===== src/rtl/bcd_adder8_ctrl_if.sv =====
// Bus between the BCD-adder sequencing controller and its surroundings: operator inputs,
// the external adder's sum, and the latched operands/result/display select.
interface bcd_adder8_ctrl_if;
   logic        btn_next;
   logic        btn_clr;
   logic [9:0]  SW;
   logic [11:0] adder_sum;
   logic [7:0]  a_reg;
   logic [7:0]  b_reg;
   logic        cin_reg;
   logic [11:0] RSLT;
   logic [2:0]  out_mux_sel;
   logic        rslt_valid;

   modport master (
      output btn_next, btn_clr, SW, adder_sum,
      input  a_reg, b_reg, cin_reg, RSLT, out_mux_sel, rslt_valid
   );

   modport slave (
      input  btn_next, btn_clr, SW, adder_sum,
      output a_reg, b_reg, cin_reg, RSLT, out_mux_sel, rslt_valid
   );
endinterface


===== src/rtl/bcd_adder8_ctrl.sv =====
// Sequencing controller for the DE1 8-bit BCD adder: steps through A, B and carry-in entry,
// validates BCD operands and the adder result, and selects what the display shows.
module bcd_adder8_ctrl #(
   parameter int unsigned INIT_TICKS = 50_000_000,
   parameter int unsigned ERR_TICKS  = 100_000_000,
   parameter int unsigned CNT_W      = 27
) (
   input logic              clk,
   input logic              reset,
   bcd_adder8_ctrl_if.slave ctrl_io
);

   // State encodings match the display code each state shows.
   localparam logic [2:0] StGetA   = 3'd0;
   localparam logic [2:0] StGetB   = 3'd1;
   localparam logic [2:0] StGetCin = 3'd2;
   localparam logic [2:0] StShow   = 3'd3;
   localparam logic [2:0] StInit   = 3'd4;
   localparam logic [2:0] StCalc   = 3'd5;
   localparam logic [2:0] StErr    = 3'd6;

   localparam logic [CNT_W-1:0] InitLast = CNT_W'(INIT_TICKS - 1);
   localparam logic [CNT_W-1:0] ErrLast  = CNT_W'(ERR_TICKS - 1);

   logic [2:0]       state_q, state_d;
   logic [2:0]       ret_q, ret_d;
   logic [CNT_W-1:0] cnt_q, cnt_d;
   logic [7:0]       a_q, a_d;
   logic [7:0]       b_q, b_d;
   logic             cin_q, cin_d;
   logic [11:0]      rslt_q, rslt_d;
   logic             next_prev_q;
   logic             clr_prev_q;

   logic press;
   logic clear;
   logic sw_bcd_ok;
   logic sum_ok;
   logic unused_sw;

   assign press     = ctrl_io.btn_next & ~next_prev_q;
   assign clear     = ctrl_io.btn_clr & ~clr_prev_q;
   assign sw_bcd_ok = (ctrl_io.SW[7:4] <= 4'd9) && (ctrl_io.SW[3:0] <= 4'd9);
   assign sum_ok    = (ctrl_io.adder_sum[11:9] == 3'b000) &&
                      (ctrl_io.adder_sum[7:4] <= 4'd9) && (ctrl_io.adder_sum[3:0] <= 4'd9);
   assign unused_sw = ^ctrl_io.SW[9:8];

   always_comb begin
      state_d = state_q;
      ret_d   = ret_q;
      cnt_d   = cnt_q;
      a_d     = a_q;
      b_d     = b_q;
      cin_d   = cin_q;
      rslt_d  = rslt_q;

      if (clear && state_q != StInit) begin
         // Clear beats a simultaneous press and aborts an error display.
         state_d = StGetA;
         cnt_d   = '0;
         a_d     = '0;
         b_d     = '0;
         cin_d   = 1'b0;
         rslt_d  = '0;
      end else begin
         case (state_q)
            StInit: begin
               if (cnt_q == InitLast) begin
                  state_d = StGetA;
                  cnt_d   = '0;
               end else begin
                  cnt_d = cnt_q + 1'b1;
               end
            end
            StGetA: begin
               if (press) begin
                  if (sw_bcd_ok) begin
                     a_d     = ctrl_io.SW[7:0];
                     state_d = StGetB;
                  end else begin
                     state_d = StErr;
                     ret_d   = StGetA;
                     cnt_d   = '0;
                  end
               end
            end
            StGetB: begin
               if (press) begin
                  if (sw_bcd_ok) begin
                     b_d     = ctrl_io.SW[7:0];
                     state_d = StGetCin;
                  end else begin
                     state_d = StErr;
                     ret_d   = StGetB;
                     cnt_d   = '0;
                  end
               end
            end
            StGetCin: begin
               if (press) begin
                  cin_d   = ctrl_io.SW[0];
                  state_d = StCalc;
               end
            end
            StCalc: begin
               // One cycle for the external adder to settle on the new operands.
               if (sum_ok) begin
                  rslt_d  = ctrl_io.adder_sum;
                  state_d = StShow;
               end else begin
                  state_d = StErr;
                  ret_d   = StGetA;
                  cnt_d   = '0;
               end
            end
            StShow: begin
               if (press) state_d = StGetA;
            end
            StErr: begin
               if (cnt_q == ErrLast) begin
                  state_d = ret_q;
                  cnt_d   = '0;
               end else begin
                  cnt_d = cnt_q + 1'b1;
               end
            end
            default: begin
               state_d = StInit;
               cnt_d   = '0;
            end
         endcase
      end
   end

   always_ff @(posedge clk) begin
      if (reset) begin
         state_q     <= StInit;
         ret_q       <= StGetA;
         cnt_q       <= '0;
         a_q         <= '0;
         b_q         <= '0;
         cin_q       <= 1'b0;
         rslt_q      <= '0;
         next_prev_q <= 1'b1;
         clr_prev_q  <= 1'b1;
      end else begin
         state_q     <= state_d;
         ret_q       <= ret_d;
         cnt_q       <= cnt_d;
         a_q         <= a_d;
         b_q         <= b_d;
         cin_q       <= cin_d;
         rslt_q      <= rslt_d;
         next_prev_q <= ctrl_io.btn_next;
         clr_prev_q  <= ctrl_io.btn_clr;
      end
   end

   always_comb begin
      ctrl_io.out_mux_sel = 3'd4;
      ctrl_io.rslt_valid  = 1'b0;
      case (state_q)
         StGetA:   ctrl_io.out_mux_sel = 3'd0;
         StGetB:   ctrl_io.out_mux_sel = 3'd1;
         StGetCin: ctrl_io.out_mux_sel = 3'd2;
         StShow: begin
            ctrl_io.out_mux_sel = 3'd3;
            ctrl_io.rslt_valid  = 1'b1;
         end
         StCalc:   ctrl_io.out_mux_sel = 3'd5;
         StErr:    ctrl_io.out_mux_sel = 3'd6;
         default:  ctrl_io.out_mux_sel = 3'd4;
      endcase
   end

   assign ctrl_io.a_reg   = a_q;
   assign ctrl_io.b_reg   = b_q;
   assign ctrl_io.cin_reg = cin_q;
   assign ctrl_io.RSLT    = rslt_q;

endmodule

===== src/flat_wrapper.sv =====
// flat-port wrapper written by rule: the top's interface ports become plain ports
module bcd_adder8_ctrl_flat 
#(
   parameter int unsigned INIT_TICKS = 50_000_000,
   parameter int unsigned ERR_TICKS  = 100_000_000,
   parameter int unsigned CNT_W      = 27
)
  (clk, reset, ctrl_io_btn_next, ctrl_io_btn_clr, ctrl_io_SW, ctrl_io_adder_sum, ctrl_io_a_reg, ctrl_io_b_reg, ctrl_io_cin_reg, ctrl_io_RSLT, ctrl_io_out_mux_sel, ctrl_io_rslt_valid);
  bcd_adder8_ctrl_if ctrl_io_i ();
  input logic clk;
  input logic reset;
  input wire logic [$bits(ctrl_io_i.btn_next)-1:0] ctrl_io_btn_next;
  input wire logic [$bits(ctrl_io_i.btn_clr)-1:0] ctrl_io_btn_clr;
  input wire logic [$bits(ctrl_io_i.SW)-1:0] ctrl_io_SW;
  input wire logic [$bits(ctrl_io_i.adder_sum)-1:0] ctrl_io_adder_sum;
  output wire logic [$bits(ctrl_io_i.a_reg)-1:0] ctrl_io_a_reg;
  output wire logic [$bits(ctrl_io_i.b_reg)-1:0] ctrl_io_b_reg;
  output wire logic [$bits(ctrl_io_i.cin_reg)-1:0] ctrl_io_cin_reg;
  output wire logic [$bits(ctrl_io_i.RSLT)-1:0] ctrl_io_RSLT;
  output wire logic [$bits(ctrl_io_i.out_mux_sel)-1:0] ctrl_io_out_mux_sel;
  output wire logic [$bits(ctrl_io_i.rslt_valid)-1:0] ctrl_io_rslt_valid;
  assign ctrl_io_i.btn_next = ctrl_io_btn_next;
  assign ctrl_io_i.btn_clr = ctrl_io_btn_clr;
  assign ctrl_io_i.SW = ctrl_io_SW;
  assign ctrl_io_i.adder_sum = ctrl_io_adder_sum;
  assign ctrl_io_a_reg = ctrl_io_i.a_reg;
  assign ctrl_io_b_reg = ctrl_io_i.b_reg;
  assign ctrl_io_cin_reg = ctrl_io_i.cin_reg;
  assign ctrl_io_RSLT = ctrl_io_i.RSLT;
  assign ctrl_io_out_mux_sel = ctrl_io_i.out_mux_sel;
  assign ctrl_io_rslt_valid = ctrl_io_i.rslt_valid;
  bcd_adder8_ctrl #(.INIT_TICKS(INIT_TICKS), .ERR_TICKS(ERR_TICKS), .CNT_W(CNT_W)) u_core (.clk(clk), .reset(reset), .ctrl_io(ctrl_io_i));
endmodule

===== config.mk =====
export PLATFORM = asap7
export DESIGN_NAME = bcd_adder8_ctrl_flat
export DESIGN_NICKNAME = d
export VERILOG_FILES = /design/src/rtl/bcd_adder8_ctrl_if.sv /design/src/rtl/bcd_adder8_ctrl.sv /design/src/flat_wrapper.sv
export SDC_FILE = /design/constraint.sdc
export NUM_CORES = 1
export LEC_CHECK = 0
export BUFFER_PORTS_ARGS = -buffer_cell BUFx3_ASAP7_75t_R
export CAP_MARGIN = 30
export CORE_MARGIN = 1
export CORE_UTILIZATION = 56
export CORNER = TC
export DETAILED_ROUTE_END_ITERATION = 16
export GPL_TIMING_DRIVEN = 0
export PLACE_DENSITY = 0.79
export RECOVER_POWER = 100
export SLEW_MARGIN = 30
export SYNTH_ARGS = -nofsm -noshare
export SYNTH_HDL_FRONTEND = slang
export SYNTH_SLANG_ARGS = --single-unit

===== constraint.sdc =====
# times in ps, capacitances in fF
create_clock -name clk -period 400 [get_ports clk]
set_clock_uncertainty 20 [all_clocks]
set_input_delay 20 -clock clk [delete_from_list [all_inputs] [get_ports clk]]
set_output_delay 20 -clock clk [all_outputs]
set_load 2 [all_outputs]

[Yosys cells after proc, flatten, opt, wreduce, memory -nomap -nowiden]
Index checks and enable logic that the tools add are counted.
Operators by class
  add/subtract/negate cells: 1
  $lt $le $gt $ge: 4
  eq/ne operators: 26
  mux-type cells: 25
  bitwise gates (word level): 6
  reduce and logical (&&, ||, !) cells: 18
Operators by type and width (number)
  2-to-1 mux 27 bit: 5
  one-hot mux 27 bit (5 select lines): 1
  2-to-1 mux 3 bit: 15
  adder 27 x 1 -> 27 bit (second input constant): 1
  == test 27 x 26 -> 1 bit (second input constant): 1
  == test 27 bit (second input constant): 1
  one-hot mux 3 bit (7 select lines): 1
  inequality test 3 x 1 -> 1 bit (second input constant): 6
  one-hot mux 3 bit (6 select lines): 1
  <= comparator 4 bit (second input constant): 4
  inequality test 2 x 1 -> 1 bit (second input constant): 7
  AND reduction 6 bit: 2
  == test 3 bit (second input constant): 3
  one-hot mux 3 bit (3 select lines): 1
  inequality test 2 bit (second input constant): 4
  AND reduction 7 bit: 1
  == test 3 x 2 -> 1 bit (second input constant): 2
  zero test 3 bit: 2
  AND reduction 3 bit: 2
  OR reduction 2 bit: 3
  logical AND 1 bit: 4
  inverter 1 bit: 4
  AND reduction 2 bit: 2
  AND reduction 4 bit: 1
  other kinds (5): 6
Word-level totals
  register bits: 64
  input port bits: 26
  output and inout bits: 33
  word-level logic and storage cells: 90

[Longest topological paths before layout]
Gate-level depths: netlist (run 1).
  depth in word-level cells: 6
  mapped depth: 9
  depth with buffers taken out: 6

[Worst setup path before layout (run 1)]
OpenSTA, ideal clock, no wires.
  kind: reg2reg
  start: register u_core.cnt_q[0]
  end: register u_core.cnt_q[26]
  library setup time: 20.2 ps
  arrival: 339.1 ps
  required time: 359.8 ps
  setup slack: 20.8 ps
  stages on the path, launching flop included: 9
  path buffers: 2
  clock period less this slack: 379.2 ps
  cell sequence: DFFHQNx1 > OR4x1 > OR5x1 > OR4x1 > OR3x1 > BUFx6f > BUFx12f > OAI21x1 > AND3x2
Between the ends
  cells in the longest elaborated chain, start to end: 3
Ends and longest elaborated chain
  start: declaration: line bcd_adder8_ctrl.sv:27  | logic [CNT_W-1:0] cnt_q, cnt_d;
  start signal: assignment: line bcd_adder8_ctrl.sv:149  | cnt_q <= cnt_d;
  adder 27 x 1 -> 27 bit (tied with other cells): line bcd_adder8_ctrl.sv:72, bcd_adder8_ctrl.sv:124
  2-to-1 mux 27 bit (on tied branches): line bcd_adder8_ctrl.sv:120, bcd_adder8_ctrl.sv:68
  one-hot mux 27 bit (5 select lines) (*): line bcd_adder8_ctrl.sv:66  | case (state_q)
Mark *: on every way between the ends. The rest lies on a longest branch, timed or not.
A chain may end at the register's enable or synchronous reset.

[Final worst setup path (run 1)]
  start: register u_core.cnt_q[2]
  end: register u_core.cnt_q[26]
Same word-level chain as after synthesis.

==> metrics, run 1 <==
data required time at the worst endpoint 431 ps; crit start category register; Iter 0 DRT Violations 96; top_reg_cell synth DFFHQNx1_ASAP7_75t_R; proportion of netlist area held by the largest area contributor between 40% and 50%; Reg clk slew, reported paths about 33 ps; run status complete, no violations; distinct cell type count after synthesis 26; Final Hold Fails 0; total power 0.000445 W; buffering stage count on the worst path with inverters included 2; Max Clk Rate between 2000 and 3000 MHz; signed area change from the synthesized netlist to the final layout 32.5%; CTS sink cnt 62; compound-cell area share of the yosys netlist about a quarter; leak pwr a little under 60 nW; post-route insts no fill between 500 and 600; detailed-route wire length roughly 940 µm; Yosys warning total 1; Rows 32; footprint of the multi-input gates ~21 µm²; Clock Root Buffer BUFx2_ASAP7_75t_R; nets about 500; via count of the first global-routing pass 3473; # H-tree levels 3; TritonCTS Buffers 9; setup tns final 0 ps; highest cell delay on the worst timing path 64 ps; most used cell, CP OR4x1_ASAP7_75t_R; total power divided by cell area between 7000 and 8000 mW/mm²; antenna cells 0; core outline area around 75 µm²; RSZ-0062 raised after global routing no; dominant combinational cell family by area after synthesis simple AND/OR/NAND/NOR gates; adder-cell share of the synthesized area 0%; xor/xnor cell area share of the yosys netlist under 10%; die outline height roughly 11 µm; Residual DRC 0; clock latency on the worst-skew pair approximately 65 ps; largest register by flop count u_core.cnt_q; number of setup violations in the final report 0; post-synthesis instance total about 330; number of register bits inferred by synthesis 62; critical-path cell with the highest stage delay DFFHQNx1_ASAP7_75t_R; iteration count of the initial detailed-routing pass 4; final slew viol count 0; worst slew margin relative to its limit about four fifths; count leader, synth DFFHQNx1_ASAP7_75t_R; horizontal extent of the die 10.8 µm; fraction of layout cells with a size suffix above 1 roughly half; Wirelength per Cell approximately 1.7 µm; wire length of the first global-routing pass ~1600 µm; total half-perimeter wirelength after legalization and detailed placement 623 µm; average instance area after synthesis 0.129 µm²; Synth top cells by count DFFHQNx1_ASAP7_75t_R, INVx1_ASAP7_75t_R, OA211x2_ASAP7_75t_R; number of buffers added on ports 56; critical setup path kind register to register; routability congestion estimate roughly 0.55; final design instance area without fill roughly 57 µm²; Top delay family on crit path simple AND/OR/NAND/NOR gates; vias per std cell about 6.7; total placed cells including tap cells about 450; count of antenna-violating nets left after detailed routing 0; max FFs per register 27; syn_nets roughly 360; aggregate global-route resource usage 10.6%; remaining global-route overflow 0; Storage cell area approximately 18 µm²; cell chain of the critical path OR4x1, OR5x1, OR4x1, OR3x1, BUFx6f, BUFx12f, OAI21x1, AND3x2; critical path arrival between 400 and 500 ps; initial core utilization around 57%; TritonCTS clock tree built; worst ir drop on vdd roughly 2200 µV; sequential cell area fraction in the yosys report about 42%; simple-gate portion of the synthesized area between 20% and 30%; fin util between 70% and 80%; area of the die 116 µm²; buffer depth of the longest clock path 2; cell types with the largest area share after synthesis DFFHQNx1_ASAP7_75t_R, OA211x2_ASAP7_75t_R, OAI21x1_ASAP7_75t_R, NAND2x1_ASAP7_75t_R, INVx1_ASAP7_75t_R; fin crit share 96.9%; top fanout value on the critical path 10; Tmin final between 300 and 400 ps; netlist area before placement about 43 µm²; total vias in the final route between 3000 and 4000; Critical Path Sink Type register; IO Count between 50 and 60; max-capacitance violation count 0; post-detailed-placement cell area a little under 50 µm²; number of fillers in the final layout 382; class of the worst hold path input port to register; Worst Tran Pin Value 66.7 ps; proportion of synthesized flip-flops having asynchronous set or reset 0%; pin count of the biggest net entering global routing 12; Synth area leader DFFHQNx1_ASAP7_75t_R
-- timing repair --
item                                    4_1_cts  5_1_grt
pin swaps                                     0        1
hold buffers                                 69        0
resized for setup                             0        0
hold endpoints to repair                     32        0
endpoints found under the setup margin        1        4
setup buffers                                 1        3
-- worst paths after layout --
| kind | slack, ps | cells past startpoint | from | end |
|---|---|---|---|---|
| setup / recovery | 12 | 8 | u_core.cnt_q[2] | u_core.cnt_q[26] |
| hold / removal | 3 | 5 | ctrl_io_btn_clr | u_core.state_q[2] |
| setup reg to reg | 12 | 8 | u_core.cnt_q[2] | u_core.cnt_q[26] |
| hold reg to reg | 41 | 2 | u_core.ctrl_io.RSLT[10] | u_core.ctrl_io.RSLT[10] |
-- metal layers --
metal / up-vias / routed length, µm / GRT usage [%]
M7: - / 0 / 0
M6: 0 / 0 / 0
M5: 0 / 30 / 3.54
M4: 36 / 112 / 3.87
M3: 253 / 440 / 20.2
M2: 1928 / 351 / 24.5
M1: 1436 / - / -
-- power by group --
part	internal [W]	switching [W]
logic	0.0000368	0.0000367
clock network	0.000106	0.0000716
registers	0.000190	0.00000376
total	0.000333	0.000112
-- worst register-to-register path, stage delays in order (launching register included) --
cell                  delay, ps
DFFHQNx1_ASAP7_75t_R         64
OR4x1_ASAP7_75t_R            52
OR5x1_ASAP7_75t_R            62
OR4x1_ASAP7_75t_R            55
OR3x1_ASAP7_75t_R            37
BUFx6f_ASAP7_75t_R           24
BUFx12f_ASAP7_75t_R          22
OAI21x1_ASAP7_75t_R          13
AND3x2_ASAP7_75t_R           28
-- through the flow --
step	hold slack (ps)	setup slack (ps)
global route	0.962	2.91
floorplan	-5.29	20.8
CTS	1.90	3.11
finish	3.39	12.3
global placement	16.2	2.66
detailed placement	17.0	1.49
-- layout make-up --
cell class	instances	area share, %
multi-input combinational	209	37.5
sequential	62	31.8
timing repair buffer	129	17.2
clock buffer	14	3.79
tap	64	3.28
inverter	42	3.23
buffer	20	3.02
clock inverter	2	0.256
-- logic make-up (layout without fill, tap and decap cells) --
logic type             count (synthesis)  after routing
AO/OA/AOI/OAI                         89             89
flip-flops                            62             62
buffers and inverters                 62            207
AND/OR/NAND/NOR                      115            115
XOR/XNOR                               5              5
-- placed cells by master (no fill, tap or decap) --
| cell type | instances |
|---|---|
| AND2x2_ASAP7_75t_R | 10 |
| AND3x1_ASAP7_75t_R | 19 |
| AND3x2_ASAP7_75t_R | 1 |
| AND4x1_ASAP7_75t_R | 2 |
| AND5x1_ASAP7_75t_R | 1 |
| AO211x2_ASAP7_75t_R | 1 |
| AO21x1_ASAP7_75t_R | 16 |
| AO221x1_ASAP7_75t_R | 2 |
| AO22x1_ASAP7_75t_R | 1 |
| AOI21x1_ASAP7_75t_R | 2 |
| BUFx12f_ASAP7_75t_R | 1 |
| BUFx2_ASAP7_75t_R | 131 |
| BUFx24_ASAP7_75t_R | 3 |
| BUFx3_ASAP7_75t_R | 26 |
| BUFx4f_ASAP7_75t_R | 1 |
| BUFx6f_ASAP7_75t_R | 1 |
| DFFHQNx1_ASAP7_75t_R | 62 |
| INVx1_ASAP7_75t_R | 42 |
| INVx3_ASAP7_75t_R | 2 |
| NAND2x1_ASAP7_75t_R | 29 |
| NOR2x1_ASAP7_75t_R | 6 |
| OA211x2_ASAP7_75t_R | 36 |
| OA21x2_ASAP7_75t_R | 7 |
| OA31x2_ASAP7_75t_R | 1 |
| OAI21x1_ASAP7_75t_R | 23 |
| OR2x2_ASAP7_75t_R | 10 |
| OR3x1_ASAP7_75t_R | 21 |
| OR4x1_ASAP7_75t_R | 12 |
| OR5x1_ASAP7_75t_R | 4 |
| XOR2x2_ASAP7_75t_R | 5 |
Power figures use the tool's default switching activity.
==> run 2, diff against run 1 <==
- ABC_AREA: not set -> 1
- CORE_UTILIZATION: 56 -> 59
- PLACE_DENSITY: 0.79 -> 0.81
==> run 2 against run 1 <==
Against the previous run:
- worst hold slack better by 9.0 ps
- combinational power increased to 3.9 times the previous value
- clock power decreased by 9%
- largest power group is now combinational cells
- highest routed layer unchanged
==> metrics, run 2 <==
Tmin final 379 ps (-8.50 ps); die outline height 11.9 µm (+11%); CTS sink cnt 62 (unchanged); Rows 36 (+13%); Reg clk slew, reported paths 34 ps (about the same); worst slew margin relative to its limit 76.7% (-2.5 points); most common cell after layout, fill and taps aside BUFx2_ASAP7_75t_R; Final Hold Fails 0 (unchanged); netlist area before placement 57.8 µm² (+34%); count of antenna-violating nets left after detailed routing 0 (unchanged); top_reg_cell synth DFFHQNx1_ASAP7_75t_R; distinct cell type count after synthesis 31 (+19%); proportion of netlist area held by the largest area contributor 31.3% (-11 points); TritonCTS Buffers 9 (unchanged); iteration count of the initial detailed-routing pass 3 (-1); aggregate global-route resource usage 10.7% (+0.049 points); routed length on M3 645 µm (+47%); antenna cells 0 (unchanged); pin count of the biggest net entering global routing 12 (unchanged); wire length on M4 99 µm (-12%); number of buffers added on ports 56 (unchanged); run status complete, no violations; adder-cell share of the synthesized area 0% (unchanged); final slew viol count 0 (unchanged); Place WS 53.0 ps (+51.5 ps); GR Layer Usage M4 2.95% (-0.92 points); dominant combinational cell family by area after synthesis simple AND/OR/NAND/NOR gates; cell types with the largest area share after synthesis DFFHQNx1_ASAP7_75t_R, NAND2x1_ASAP7_75t_R, OA21x2_ASAP7_75t_R, AOI21x1_ASAP7_75t_R, NOR2x1_ASAP7_75t_R; number of setup violations in the final report 0 (unchanged); vias per std cell 6.48 (-3.8%); largest register by flop count u_core.cnt_q; initial core utilization 60.5% (+3.3 points); number of fillers in the final layout 469 (+23%); sequential cell area fraction in the yosys report 31.3% (-11 points); M2 routed wirelength after detailed routing 430 µm (+23%); Max Clk Rate 2640 MHz (+2.2%); worst ir drop on vdd 5780 µV (+160%); TritonCTS clock tree built; detailed-route wire length 1210 µm (+29%); simple-gate portion of the synthesized area 33.3% (+9.0 points); postcts setup bufs 0 (-1); Synth area leader DFFHQNx1_ASAP7_75t_R; class of the worst hold path input port to register; area of the die 141 µm² (+22%); Residual DRC 0 (unchanged); layer with the highest usage after global routing M3; Critical Path Sink Type register; xor/xnor cell area share of the yosys netlist 4.17% (+2.3 points); post-synthesis instance total 478 (+44%); nets 643 (+29%); number of register bits inferred by synthesis 62 (unchanged); commonest non-fill, non-tap cells in the layout BUFx2_ASAP7_75t_R, INVx1_ASAP7_75t_R, NAND2x1_ASAP7_75t_R, DFFHQNx1_ASAP7_75t_R, NOR2x1_ASAP7_75t_R; signed area change from the synthesized netlist to the final layout 23.4%; average instance area after synthesis 0.121 µm² (-6.4%); Storage cell area 18.1 µm² (unchanged); via count of the first global-routing pass 4391 (+26%); Synth top cells by count INVx1_ASAP7_75t_R, NAND2x1_ASAP7_75t_R, DFFHQNx1_ASAP7_75t_R; proportion of synthesized flip-flops having asynchronous set or reset 0% (unchanged); number of gates resized after CTS 0 (unchanged); # H-tree levels 3 (unchanged); crit start category register; leak pwr 66.0 nW (+13%); fin crit share 94.8% (-2.1 points); max-capacitance violation count 0 (unchanged); IO Count 59 (unchanged); total power divided by cell area 9140 mW/mm² (+17%); RSZ-0062 raised after global routing no; horizontal extent of the die 11.9 µm (+11%); clock latency on the worst-skew pair 65 ps (about the same); count leader, synth INVx1_ASAP7_75t_R; top fanout value on the critical path 10 (unchanged); M2 GRT Util 21.9% (-2.6 points); total half-perimeter wirelength after legalization and detailed placement 804 µm (+29%); Iter 0 DRT Violations 61 (-36%); critical setup path kind register to register; Worst Tran Pin Value 74.7 ps (+7.97 ps); footprint of the multi-input gates 34.0 µm² (+59%); Clock Root Buffer BUFx2_ASAP7_75t_R; data required time at the worst endpoint 428 ps (-3 ps); fraction of layout cells with a size suffix above 1 40.5% (-8.9 points); routability congestion estimate 0.544 (-1.1%); total power 0.000651 W (+46%); core outline area 95.5 µm² (+27%); setup tns final 0 ps (unchanged); Wirelength per Cell 1.74 µm (+1.1%); max FFs per register 27 (unchanged); syn_nets 504 (+40%); total vias in the final route 4498 (+23%); remaining global-route overflow 0 (unchanged); routing usage on M3 23.6% (+3.4 points); critical path arrival 408 ps (-11 ps); wire length of the first global-routing pass 1930 µm (+23%); fin worst setup slack 20.8 ps (+8.50 ps); Yosys warning total 1 (unchanged); buffer depth of the longest clock path 2 (unchanged); compound-cell area share of the yosys netlist 21.6% (-1.9 points)
run 2: kinds of logic after synthesis:
| kind of cell | count (synthesis) |
|---|---|
| buffers and inverters | 94 |
| AOI/OAI and AO/OA | 109 |
| DFF | 62 |
| and+or+nand+nor | 198 |
| xor gates and xnor gates | 15 |
run 2: worst paths after layout:
check	startpoint	to	slack [ps]	cells past startpoint
hold reg to reg	u_core.ctrl_io.RSLT[10]	u_core.ctrl_io.RSLT[10]	40	2
hold / removal	reset	u_core.ret_q[0]	12	6
setup reg to reg	u_core.state_q[2]	u_core.cnt_q[7]	21	10
setup / recovery	u_core.state_q[2]	u_core.cnt_q[7]	21	10
run 2: cell type report:
class / instances / area share (%)
well taps: 72 / 2.95
multi-input cells: 322 / 47.7
clock inverters: 3 / 0.307
repair buffers: 128 / 13.6
inverters: 75 / 4.71
clock buffers: 13 / 2.54
plain buffers: 19 / 2.88
flip-flops and latches: 62 / 25.4
run 2: worst max-delay path, cell delays in order (launching register included):
cell and delay [ps]:
DFFHQNx1_ASAP7_75t_R 53, BUFx2_ASAP7_75t_R 33, INVx1_ASAP7_75t_R 31, AND3x1_ASAP7_75t_R 50, NAND2x2_ASAP7_75t_R 25, INVx4_ASAP7_75t_R 21
NOR2x1_ASAP7_75t_R 35, INVx1_ASAP7_75t_R 27, BUFx4f_ASAP7_75t_R 34, NAND2x1_ASAP7_75t_R 14, AOI21x1_ASAP7_75t_R 13
run 2: stage by stage:
step / hold slack, ps / instances / utilization, % / instance area [µm²]
2_1_floorplan: -5.29 / 478 / - / 57.8
3_3_place_gp: 17.3 / 606 / 67.8 / 64.7
3_5_place_dp: 17.3 / 606 / 67.8 / 64.7
4_1_cts: 0.256 / 688 / 74.9 / 71.6
5_1_grt: 11.0 / 694 / 74.6 / 71.3
6_report: 12.4 / 694 / 74.6 / 71.3
run 2: repair_timing:
action,in CTS,in global routing
endpoints found under the setup margin,0,0
hold buffers,66,6
endpoints found under the hold margin,33,6
run 2: metal layers:
layer	vias to the layer above	part of all wire, %
M7	-	0
M6	0	0
M5	0	2.8
M4	49	8.2
M3	256	53
M2	2392	36
M1	1801	-
run 2: power breakdown:
| part | leakage [nW] | switching [W] | internal [W] | total, W |
|---|---|---|---|---|
| Clock | 2.65 | 0.0000734 | 0.0000878 | 0.000161 |
| Sequential | 13.6 | 0.00000804 | 0.000199 | 0.000207 |
| Combinational | 49.8 | 0.000170 | 0.000113 | 0.000283 |
| Total | 66.0 | 0.000252 | 0.000400 | 0.000651 |
==> run 3, diff against run 2 <==
==> constraint.sdc (replaced) <==
# times in ps, capacitances in fF
create_clock -name clk -period 400 [get_ports clk]
set_clock_uncertainty 20 [all_clocks]
set_input_delay 60 -clock clk [delete_from_list [all_inputs] [get_ports clk]]
set_output_delay 60 -clock clk [all_outputs]
set_load 2 [all_outputs]
==> run 3 against run 2 <==
Against the previous run:
- flip-flop and latch count unchanged
- final cell count is 8.6% lower
- highest routed layer unchanged
- wire length is 13% lower
- total power down 2.5%
- maximum frequency up 4.4%
- clock power about the same
- largest power group unchanged
- core utilization is 4.6 points lower
==> metrics, run 3 (same netlist as run 2, synthesis figures left out) <==
clock latency on the worst-skew pair 64 ps (about the same); core outline area 95.5 µm² (unchanged); class of the worst hold path input port to register; detailed-route wire length 1050 µm (-13%); max-capacitance violation count 0 (unchanged); routability congestion estimate 0.544 (unchanged); Reg clk slew, reported paths 36 ps (+2 ps); critical path arrival 392 ps (-16 ps); number of setup violations in the final report 0 (unchanged); TritonCTS clock tree built; final slew viol count 0 (unchanged); total of hold buffers inserted after clock tree synthesis 10 (-85%); initial core utilization 60.5% (unchanged); # H-tree levels 3 (unchanged); via count of the first global-routing pass 4002 (-8.9%); Wirelength per Cell 1.65 µm (-5.2%); pin count of the biggest net entering global routing 12 (unchanged); antenna cells 0 (unchanged); Tmin final 363 ps (-15.8 ps); total vias in the final route 4076 (-9.4%); worst slew margin relative to its limit 76.5% (-0.16 points); postcts setup bufs 0 (unchanged); remaining global-route overflow 0 (unchanged); Rows 36 (unchanged); number of gates resized after CTS 0 (unchanged); launching instance or port of the critical path u_core.state_q[2]; crit start category register; leak pwr 61.8 nW (-6.4%); Final Hold Fails 0 (unchanged); signed area change from the synthesized netlist to the final layout 15.8%; vias per std cell 6.43 (-0.81%); CTS sink cnt 62 (unchanged); worst ir drop on vdd 6360 µV (+10%); fraction of layout cells with a size suffix above 1 34.3% (-6.2 points); iteration count of the initial detailed-routing pass 3 (unchanged); area of the die 141 µm² (unchanged); max FFs per register 27 (unchanged); worst r2r src u_core.state_q[2]; Worst Tran Pin Value 75.2 ps (+0.517 ps); beginning of the worst hold path ctrl_io_adder_sum[8]; data required time at the worst endpoint 428 ps (about the same); run status complete, no violations; fin crit share 90.8% (-4.0 points); count of antenna-violating nets left after detailed routing 0 (unchanged); Hold Worst Slack 5.92 ps (-6.49 ps); nets 583 (-9.3%); most common cell after layout, fill and taps aside INVx1_ASAP7_75t_R; total power divided by cell area 9490 mW/mm² (+3.8%); Max Clk Rate 2750 MHz (+4.4%); wire length of the first global-routing pass 1750 µm (-9.4%); largest register by flop count u_core.cnt_q; Critical Path Sink Type register; horizontal extent of the die 11.9 µm (unchanged); top fanout value on the critical path 10 (unchanged); commonest non-fill, non-tap cells in the layout INVx1_ASAP7_75t_R, BUFx2_ASAP7_75t_R, NAND2x1_ASAP7_75t_R, DFFHQNx1_ASAP7_75t_R, NOR2x1_ASAP7_75t_R; setup tns final 0 ps (unchanged); Residual DRC 0 (unchanged); IO Count 59 (unchanged); critical setup path kind register to register; Iter 0 DRT Violations 89 (+46%); total half-perimeter wirelength after legalization and detailed placement 804 µm (unchanged); aggregate global-route resource usage 9.65% (-1.0 points); die outline height 11.9 µm (unchanged); buffer depth of the longest clock path 2 (unchanged); RSZ-0062 raised after global routing no; fin util 70.0% (-4.6 points); number of buffers added on ports 56 (unchanged); TritonCTS Buffers 9 (unchanged); Clock Root Buffer BUFx2_ASAP7_75t_R
## run 3: cell count changes in the layout (fill, tap and decap cells not counted), sizes merged
cell  previous run  this run
BUF            160       100
## run 3: per-stage QoR
stage	total power, W	setup WS, ps	instance area (µm²)	std cells
finish	0.000635	36.7	66.9	634
global route	0.000654	20.7	66.9	634
floorplan	0.000446	80.6	57.8	478
CTS	0.000643	48.9	67.5	632
global placement	0.000486	57.0	64.7	606
detailed placement	0.000488	53.0	64.7	606
## run 3: critical path, cell delays in order, from the launching register on
cell	delay (ps)
DFFHQNx1_ASAP7_75t_R	53
BUFx2_ASAP7_75t_R	33
INVx1_ASAP7_75t_R	30
AND3x1_ASAP7_75t_R	40
INVx1_ASAP7_75t_R	12
AND3x1_ASAP7_75t_R	24
NOR2x1_ASAP7_75t_R	33
INVx3_ASAP7_75t_R	28
BUFx2_ASAP7_75t_R	51
AOI21x1_ASAP7_75t_R	21
## run 3: worst paths after layout
check | slack, ps | endpoint | cells after the start
hold / removal | 6 | u_core.ctrl_io.RSLT[8] | 3
hold reg to reg | 39 | u_core.ctrl_io.RSLT[10] | 2
setup / recovery | 37 | u_core.cnt_q[15] | 9
setup reg to reg | 37 | u_core.cnt_q[15] | 9
## run 3: where the power goes
group / internal (W) / switching (W) / total, W
Combinational: 0.000103 / 0.000165 / 0.000268
Sequential: 0.000199 / 0.00000791 / 0.000207
Clock: 0.0000877 / 0.0000723 / 0.000160
## run 3: routing by layer
metal / vias to the layer above / track usage (%) / wire (µm) / share of wire (%)
M6: 0 / 0 / 0 / 0
M1: 1681 / - / - / -
M4: 50 / 3.07 / 88 / 8.4
M7: - / 0 / 0 / 0
M5: 0 / 3.26 / 36 / 3.4
M3: 209 / 19.8 / 519 / 50
M2: 2136 / 20.9 / 403 / 38
## run 3: final cells by class
cell class	count	area, µm²
inverters	75	3.37
multi-input cells	322	34.0
repair buffers	68	5.29
clock inverters	3	0.219
well taps	72	2.10
flip-flops and latches	62	18.1
plain buffers	19	2.04
fillers	560	28.6
clock buffers	13	1.81
